## src/rtl/count_display_driver.sv

```systemverilog
// Binary-to-BCD (sequential double-dabble) converter feeding an eight-digit
// multiplexed common-anode 7-segment display with leading-zero blanking.
module count_display_driver #(
    parameter int CLK_FREQ_HZ = 100_000_000,
    parameter int REFRESH_HZ  = 1000
) (
    input  logic        clk,
    input  logic        reset,
    input  logic [27:0] countIn,
    output logic [6:0]  seg,
    output logic        dp,
    output logic [7:0]  an,
    output logic        overflow,
    output logic        conv_done
);

    localparam int DIV = CLK_FREQ_HZ / REFRESH_HZ;
    localparam int PW  = (DIV > 2) ? $clog2(DIV) : 1;

    typedef enum logic [1:0] {IDLE, SHIFT, DONE} state_t;

    state_t      state_q, state_d;
    logic [27:0] bin_q, bin_d;
    logic [35:0] bcd_q, bcd_d, bcd_adj;
    logic [4:0]  cnt_q, cnt_d;
    logic [31:0] digits_q, digits_d;
    logic        overflow_q, overflow_d;
    logic        conv_done_q, conv_done_d;
    logic [PW-1:0] pre_q, pre_d;
    logic [2:0]  idx_q, idx_d;
    logic [6:0]  seg_q, seg_d;
    logic [7:0]  an_q, an_d;
    logic        dp_q, dp_d;

    function automatic logic [6:0] decode(input logic [3:0] d);
        case (d)
            4'd0:    decode = 7'b1000000;
            4'd1:    decode = 7'b1111001;
            4'd2:    decode = 7'b0100100;
            4'd3:    decode = 7'b0110000;
            4'd4:    decode = 7'b0011001;
            4'd5:    decode = 7'b0010010;
            4'd6:    decode = 7'b0000010;
            4'd7:    decode = 7'b1111000;
            4'd8:    decode = 7'b0000000;
            4'd9:    decode = 7'b0010000;
            default: decode = 7'b1111111;
        endcase
    endfunction

    // Add-3 correction applied to every nibble before each shift
    generate
        for (genvar gi = 0; gi < 9; gi++) begin : g_adj
            assign bcd_adj[gi*4 +: 4] = (bcd_q[gi*4 +: 4] >= 4'd5) ?
                                        bcd_q[gi*4 +: 4] + 4'd3 : bcd_q[gi*4 +: 4];
        end
    endgenerate

    always_comb begin
        state_d     = state_q;
        bin_d       = bin_q;
        bcd_d       = bcd_q;
        cnt_d       = cnt_q;
        digits_d    = digits_q;
        overflow_d  = overflow_q;
        conv_done_d = 1'b0;
        case (state_q)
            IDLE: begin
                bin_d   = countIn;
                bcd_d   = '0;
                cnt_d   = '0;
                state_d = SHIFT;
            end
            SHIFT: begin
                bcd_d = {bcd_adj[34:0], bin_q[27]};
                bin_d = {bin_q[26:0], 1'b0};
                cnt_d = cnt_q + 5'd1;
                if (cnt_q == 5'd27) state_d = DONE;
            end
            DONE: begin
                if (bcd_q[35:32] != 4'd0) begin
                    digits_d   = 32'h9999_9999;
                    overflow_d = 1'b1;
                end else begin
                    digits_d   = bcd_q[31:0];
                    overflow_d = 1'b0;
                end
                conv_done_d = 1'b1;
                state_d     = IDLE;
            end
            default: state_d = IDLE;
        endcase
    end

    // Scan prescaler, digit index and registered display drive
    logic [31:0] upper;
    logic        blank;
    always_comb begin
        pre_d = (pre_q == PW'(DIV - 1)) ? '0 : pre_q + 1'b1;
        idx_d = (pre_q == PW'(DIV - 1)) ? idx_q + 3'd1 : idx_q;
        upper = digits_q >> {idx_q, 2'b00};
        blank = (idx_q != 3'd0) && (upper == 32'd0);
        an_d  = ~(8'b1 << idx_q);
        seg_d = blank ? 7'b1111111 : decode(upper[3:0]);
        dp_d  = ~overflow_q;
    end

    always_ff @(posedge clk or negedge reset) begin
        if (!reset) begin
            state_q     <= IDLE;
            bin_q       <= '0;
            bcd_q       <= '0;
            cnt_q       <= '0;
            digits_q    <= '0;
            overflow_q  <= 1'b0;
            conv_done_q <= 1'b0;
            pre_q       <= '0;
            idx_q       <= '0;
            seg_q       <= 7'b1000000;
            an_q        <= 8'b1111_1110;
            dp_q        <= 1'b1;
        end else begin
            state_q     <= state_d;
            bin_q       <= bin_d;
            bcd_q       <= bcd_d;
            cnt_q       <= cnt_d;
            digits_q    <= digits_d;
            overflow_q  <= overflow_d;
            conv_done_q <= conv_done_d;
            pre_q       <= pre_d;
            idx_q       <= idx_d;
            seg_q       <= seg_d;
            an_q        <= an_d;
            dp_q        <= dp_d;
        end
    end

    assign seg       = seg_q;
    assign an        = an_q;
    assign dp        = dp_q;
    assign overflow  = overflow_q;
    assign conv_done = conv_done_q;

endmodule
```

## config.mk

```make
export PLATFORM = asap7
export DESIGN_NAME = count_display_driver
export DESIGN_NICKNAME = d
export VERILOG_FILES = /design/src/rtl/count_display_driver.sv
export SDC_FILE = /design/constraint.sdc
export NUM_CORES = 1
export LEC_CHECK = 0
export BUFFER_PORTS_ARGS = -buffer_cell BUFx4_ASAP7_75t_R
export CAP_MARGIN = 5
export CORE_MARGIN = 1
export CORE_UTILIZATION = 65
export CORNER = BC
export CTS_CLUSTER_SIZE = 25
export DETAILED_ROUTE_END_ITERATION = 16
export PLACE_DENSITY = 0.91
export SYNTH_ARGS = -nofsm -noshare
export SYNTH_HDL_FRONTEND = slang
export SYNTH_SLANG_ARGS = --single-unit
```

## constraint.sdc

```tcl
# times in ps, capacitances in fF
create_clock -name clk -period 420 [get_ports clk]
set_clock_uncertainty 5 [all_clocks]
set_input_delay 84 -clock clk [delete_from_list [all_inputs] [get_ports clk]]
set_output_delay 84 -clock clk [all_outputs]
set_load 1 [all_outputs]
```

==> results of run 1 <==
-- registers in the layout, indices dropped and copies added (netlist names) --
register   count
bcd_q         36
digits_q      32
bin_q         28
pre_q         17
an             8
seg            7
cnt_q          5
idx_q          3
state_q        2
conv_done      1
dp             1
overflow       1
-- kinds of logic after synthesis --
family / Yosys count / synth area share (%)
AND/OR/NAND/NOR: 187 / 15.28
flip-flops: 141 / 48.70
other: 1 / 0.03985
adder cells (fa/ha/maj): 1 / 0.1196
XOR/XNOR: 21 / 3.069
AO/OA/AOI/OAI: 242 / 26.09
buffers and inverters: 130 / 6.708
-- final timing paths --
path	startpoint	to	slack [ps]	cells past startpoint
min in group asynchronous	reset	seg[3]	38	1
worst max register to register	idx_q[0]	seg[5]	125	8
worst min-delay path	overflow	dp	26	0
worst max-delay path	idx_q[0]	seg[5]	125	8
max in group asynchronous	reset	digits_q[11]	215	2
worst min register to register	overflow	dp	26	0
-- metal layers --
| layer | GRT usage [%] | wire length, µm | up-vias |
|---|---|---|---|
| M5 | 3.145 | 57 | 0 |
| M2 | 24.02 | 600 | 4078 |
| M6 | 0 | 0 | 0 |
| M3 | 22.55 | 1048 | 617 |
| M4 | 2.726 | 229 | 56 |
| M7 | 0 | 0 | - |
| M1 | - | - | 2690 |
-- critical path, delay by kind of cell (launching register included) --
family / cells / cell delay [ps]
DFF: 1 / 43
AOI/OAI and AO/OA: 4 / 107
buffers and inverters: 1 / 39
and+or+nand+nor: 3 / 67
-- final cells by class --
class | count | area [µm²] | area share [%]
Sequential cell | 141 | 53.45 | 42.53
Multi-Input combinational cell | 451 | 48.90 | 38.91
Tie cell | 141 | 6.167 | 4.908
Timing Repair Buffer | 57 | 5.672 | 4.513
Clock buffer | 25 | 5.001 | 3.980
Inverter | 73 | 3.208 | 2.553
Tap cell | 94 | 2.741 | 2.181
Clock inverter | 6 | 0.5249 | 0.4177
-- through the flow --
step | power (µW) | hold slack [ps] | util [%]
final | 1775 | 25.94 | 76.41
after global routing | 1827 | 26.54 | 76.41
after detailed placement | 1235 | 27.39 | 73.05
after floorplan | 1144 | 23.68 | -
after global placement | 1218 | 27.96 | 73.05
after CTS | 1773 | 25.69 | 76.41
-- power by group --
| part | switching [µW] | internal (µW) |
|---|---|---|
| Clock | 202 | 339 |
| Combinational | 247 | 301 |
| Sequential | 150 | 535 |
| Total | 599 | 1180 |
-- cells in the final DEF (no fill, tap or decap), drive strengths merged, types with 22 or more instances in the layout --
cell,n
OAI22,28
TIEHI,141
OR3,31
AOI21,36
AND3,22
DFFASRHQN,141
INV,79
OA211,41
OA21,25
OAI21,27
NAND2,87
BUF,82
AO21,38
==> summary.md, run 1 <==
| Metric | Value |
|---|---|
| Status | finished, final reports clean |
| Post-place setup slack | 132.2 ps |
| Count of final hold-check violations | 0 |
| Sequential area share after synthesis | 48.70% |
| CP Cell Sequence | BUFx3 > NAND2x1 > OA211x2 > AO21x1 > OA21x2 > OR5x1 > AO211x2 > NAND2x1 |
| TritonCTS Buffers | 17 |
| Gr ovfl total | 0 |
| Hold buffers post-CTS | 0 |
| CTS H-Tree Depth | 4 |
| Initial cell density of the core | 66.74% |
| Cell taking the most area after synthesis | DFFASRHQNx1 |
| PortBufs | 47 |
| Design Area, Final | 125.7 µm² |
| Routability Congestion | 0.5584 |
| Ys flop type | DFFASRHQNx1 |
| CTS tree | done |
| Max stage delay on crit path | 43 ps |
| Diodes inserted | 0 |
| 1st-iter DRT viols | 271 |
| Period utilization | 70.17% |
| Startpoint Class | flop |
| Synth top area share | 48.70% |
| Final cell count without fillers | 988 |
| Post_cts resized | 0 |
| Max Fclk | 3393 MHz |
| Pre-antenna DRT Iters | 4 |
| Tightest Hold Check Type | flop to flop |
| Setup bufs post-CTS | 0 |
| Final worst-path setup slack | 125.3 ps |
| Clk root buf | BUFx4 |
| Rel. slew slack | 3.672% |
| Leakage | 0.06103 µW |
| CP max FO | 41 |
| FP Rows | 47 |
| Worst Tran Pin Value | 308.3 ps |
| Synth cell types | 31 |
| Slowest CP cell | DFFASRHQNx1 |
| Synth async-reset ratio | 100.0% |
| GRT Util Overall | 10.72% |
| CP Data Required Time | 461 ps |
| Largest net degree at the start of global routing | 111 |
| Clock sinks | 141 |
| Crit Path Category | flop to flop |
| Clk buf depth | 2 |
| Chip height | 14.99 µm |
| Top-count cell post-synth | DFFASRHQNx1 |
| Routed vias/inst | 7.531 |
| PwrDens | 14120 mW/mm² |
| #FFs+latches synth | 141 |
| P&R area growth vs syn | 14.49% |
| Nets | 912 |
| Post-Syn Area | 109.8 µm² |
| First-pass GRT wire length | 3193 µm |
| Fill count | 706 |
| Synthesis Warnings | 1 |
| Dpl cells | 957 |
| Top-level I/O count | 48 |
| Setup_tns | 0 ps |
| Crit. End Element | flop |
| Commonest cells post-synth | DFFASRHQNx1 (141), NAND2x1 (87), INVx1 (73), BUFx2 (56), OA211x2 (41) |
| Max Cap Violations | 0 |
| Post-Synthesis Cells | 723 |
| Fin crit period | 294.7 ps |
| CTS clk-pin slew, worst paths | 11 ps |
| RSZ-0062 raised after global routing | false |
| WP data arrival | 336 ps |
| Vias in the first global route | 6733 |
| Post-DP Area | 120.1 µm² |
| WL per Instance | 1.960 µm |
| Core ar. | 164.5 µm² |
| Peak supply drop | 4642 µV |
| Clock Latency Late Sink | 62 ps |
| Final Slew Violations | 0 |
| Cells taking the most area after synthesis | DFFASRHQNx1 (49%), NAND2x1 (6.9%), OA211x2 (4.4%) |
| Hpwl dp | 1345 µm |
| Fraction of layout cells with a size suffix above 1 | 22.37% |
| Die ar. | 224.8 µm² |
| # DRC | 0 |
| Most frequent CP cell | NAND2x1 |
| Die X | 14.99 µm |
| Detailed-route via count | 7441 |
| Post-synthesis area per instance | 0.1518 µm² |
| Final-report setup violation count | 0 |
| Post-DRT Antenna Nets | 0 |
| WL final | 1936 µm |
Note: power is estimated with default switching activity, not from simulation.
==> run 2, diff against run 1 <==
--- a/config.mk
+++ b/config.mk
@@ -5,14 +5,15 @@
 export SDC_FILE = /design/constraint.sdc
 export NUM_CORES = 1
 export LEC_CHECK = 0
+export ABC_AREA = 1
 export BUFFER_PORTS_ARGS = -buffer_cell BUFx4_ASAP7_75t_R
 export CAP_MARGIN = 5
 export CORE_MARGIN = 1
-export CORE_UTILIZATION = 65
+export CORE_UTILIZATION = 62
 export CORNER = BC
 export CTS_CLUSTER_SIZE = 25
 export DETAILED_ROUTE_END_ITERATION = 16
-export PLACE_DENSITY = 0.91
+export PLACE_DENSITY = 0.88
 export SYNTH_ARGS = -nofsm -noshare
 export SYNTH_HDL_FRONTEND = slang
 export SYNTH_SLANG_ARGS = --single-unit
==> constraint.sdc (replaced) <==
# times in ps, capacitances in fF
create_clock -name clk -period 280 [get_ports clk]
set_clock_uncertainty 5 [all_clocks]
set_input_delay 56 -clock clk [delete_from_list [all_inputs] [get_ports clk]]
set_output_delay 56 -clock clk [all_outputs]
set_load 1 [all_outputs]
==> summary.md, run 2 <==
| Metric | Value |
|---|---|
| Status | finished, final reports clean |
| PortBufs | 47 |
| Pre-antenna DRT Iters | 4 |
| Post-Synthesis Cells | 863 |
| Setup bufs post-CTS | 0 |
| Post-DRT Antenna Nets | 0 |
| Count of final hold-check violations | 0 |
| Synth cell types | 35 |
| Worst Tran Pin Value | 154.0 ps |
| FP Rows | 50 |
| Commonest non-fill, non-tap cell in the layout | INVx1 |
| Cells taking the most area after synthesis | DFFASRHQNx1 (45%), NAND2x1 (8.1%), INVx1 (6.3%) |
| Startpoint Class | flop |
| CTS H-Tree Depth | 4 |
| Most frequent CP cell | NAND2x1 |
| Die ar. | 249.5 µm² |
| Dpl cells | 1125 |
| Nets | 1075 |
| TritonCTS Buffers | 17 |
| Final cell count without fillers | 1157 |
| CP Launch Point | idx_q[0] |
| Detailed-route via count | 7792 |
| RSZ-0062 raised after global routing | false |
| CP max FO | 24 |
| Rel. slew slack | 51.87% |
| Sequential area share after synthesis | 45.29% |
| Top flop regs | bcd_q x36, digits_q x32, bin_q x28 |
| Initial cell density of the core | 63.49% |
| GRT Util Overall | 9.787% |
| RR Startpoint | idx_q[0] |
| CP Data Required Time | 321 ps |
| Crit. End Element | flop |
| Routability Congestion | 0.5830 |
| Slowest CP cell | DFFASRHQNx1 |
| 1st-iter DRT viols | 240 |
| WL final | 1908 µm |
| Period utilization | 91.41% |
| Diodes inserted | 0 |
| Leakage | 0.06819 µW |
| Final-report setup violation count | 0 |
| Chip height | 15.80 µm |
| Clk root buf | BUFx4 |
| Most frequent cells in the layout | INVx1 (171), DFFASRHQNx1 (141), TIEHIx1 (141), NAND2x1 (109), NOR2x1 (77) |
| Reg with most FFs | bcd_q |
| Fill count | 886 |
| Max stage delay on crit path | 42 ps |
| Crit Path Category | flop to flop |
| Post_cts resized | 0 |
| Tightest Hold Check Type | primary input to flop |
| Fin crit period | 256.0 ps |
| Synth async-reset ratio | 100.0% |
| PwrDens | 19040 mW/mm² |
| Post-Syn Area | 118.0 µm² |
| Hold buffers post-CTS | 1 |
| Top-count cell post-synth | INVx1 |
| CP Cell Sequence | BUFx6f > BUFx6f > NAND2x1 > NAND2x1 > NAND2x1 > AO21x1 > NAND2x2 > INVx3 > NAND2x1 > NOR2x1 > NAND2x2 > NAND2x1 |
| Synthesis Warnings | 1 |
| Cell taking the most area after synthesis | DFFASRHQNx1 |
| Ys flop type | DFFASRHQNx1 |
| #FFs+latches synth | 141 |
| CTS tree | done |
| Clk buf depth | 2 |
| WP data arrival | 297 ps |
| Die X | 15.80 µm |
| Setup_tns | 0 ps |
| Clock Latency Late Sink | 65 ps |
| CTS clk-pin slew, worst paths | 11 ps |
| Max Fclk | 3907 MHz |
| Post-synthesis area per instance | 0.1368 µm² |
| Hpwl dp | 1410 µm |
| Vias in the first global route | 7031 |
| P&R area growth vs syn | 13.85% |
| Routed vias/inst | 6.735 |
| Final Slew Violations | 0 |
| Synth top area share | 45.29% |
| WL per Instance | 1.649 µm |
| Top-level I/O count | 48 |
| First-pass GRT wire length | 3215 µm |
| Clock sinks | 141 |
| # DRC | 0 |
| Fraction of layout cells with a size suffix above 1 | 15.99% |
| Max reg flops | 36 |
| Commonest cells post-synth | INVx1 (171), DFFASRHQNx1 (141), NAND2x1 (109), NOR2x1 (77), AO21x1 (58) |
| Peak supply drop | 6282 µV |
| Worst Min Path Start | countIn[0] |
| Gr ovfl total | 0 |
| Max Cap Violations | 0 |
| Largest net degree at the start of global routing | 69 |
| Core ar. | 185.9 µm² |
-- run 2: kinds of logic (layout without fill, tap and decap cells) --
family	Yosys count	count (layout)	share of synthesized area (%)
other cells	1	141	0.03706
compound gates	208	208	19.98
flops	141	141	45.29
xor+xnor	21	21	2.854
simple gates	276	276	21.66
buf+inv	216	270	10.19
-- run 2: power by group --
group          total, µW  internal [µW]  switching, µW
clock                720            414            306
combinational        904            416            488
sequential           934            814            120
total               2560           1640            914
-- run 2: area by class of cell --
cell class | count | area [µm²] | share of cell area [%]
Clock buffer | 23 | 4.068 | 3.027
Clock inverter | 8 | 0.9185 | 0.6836
Inverter | 177 | 8.019 | 5.968
Multi-Input combinational cell | 505 | 52.50 | 39.07
Sequential cell | 141 | 53.45 | 39.78
Tap cell | 100 | 2.916 | 2.170
Tie cell | 141 | 6.167 | 4.590
Timing Repair Buffer | 62 | 6.328 | 4.709
-- run 2: stage by stage --
step / instance area [µm²] / hold WS, ps / util [%] / setup slack (ps) / total power [µW]
after floorplan: 124.1 / 25.21 / - / 63.13 / 1701
after global placement: 129.3 / 30.98 / 69.56 / 32.05 / 1829
after detailed placement: 129.3 / 31.07 / 69.56 / 30.14 / 1844
after CTS: 134.4 / 5.373 / 72.28 / 26.75 / 2561
after global routing: 134.4 / 0.8029 / 72.28 / 17.92 / 2639
final: 134.4 / 4.843 / 72.28 / 24.05 / 2558
-- run 2: worst paths after layout --
kind	to	slack (ps)	cells after the start
worst max-delay path	seg[4]	24	12
worst min-delay path	bin_q[0]	5	2
worst max register to register	seg[4]	24	12
worst min register to register	dp	28	0
max in group asynchronous	pre_q[6]	168	3
min in group asynchronous	bcd_q[18]	9	2
-- run 2: metal layers --
layer | wire length (µm) | up-vias | global-route usage, %
M7 | 0 | - | 0
M6 | 0 | 0 | 0
M5 | 42 | 0 | 2.611
M4 | 202 | 38 | 2.655
M3 | 980 | 466 | 19.96
M2 | 683 | 4282 | 22.84
M1 | - | 3006 | -
-- run 2: critical path, delay by kind of cell (launching register included) --
| kind | cells | cell delay, ps |
|---|---|---|
| compound gates | 1 | 20 |
| buf+inv | 3 | 62 |
| simple gates | 8 | 98 |
| flops | 1 | 42 |
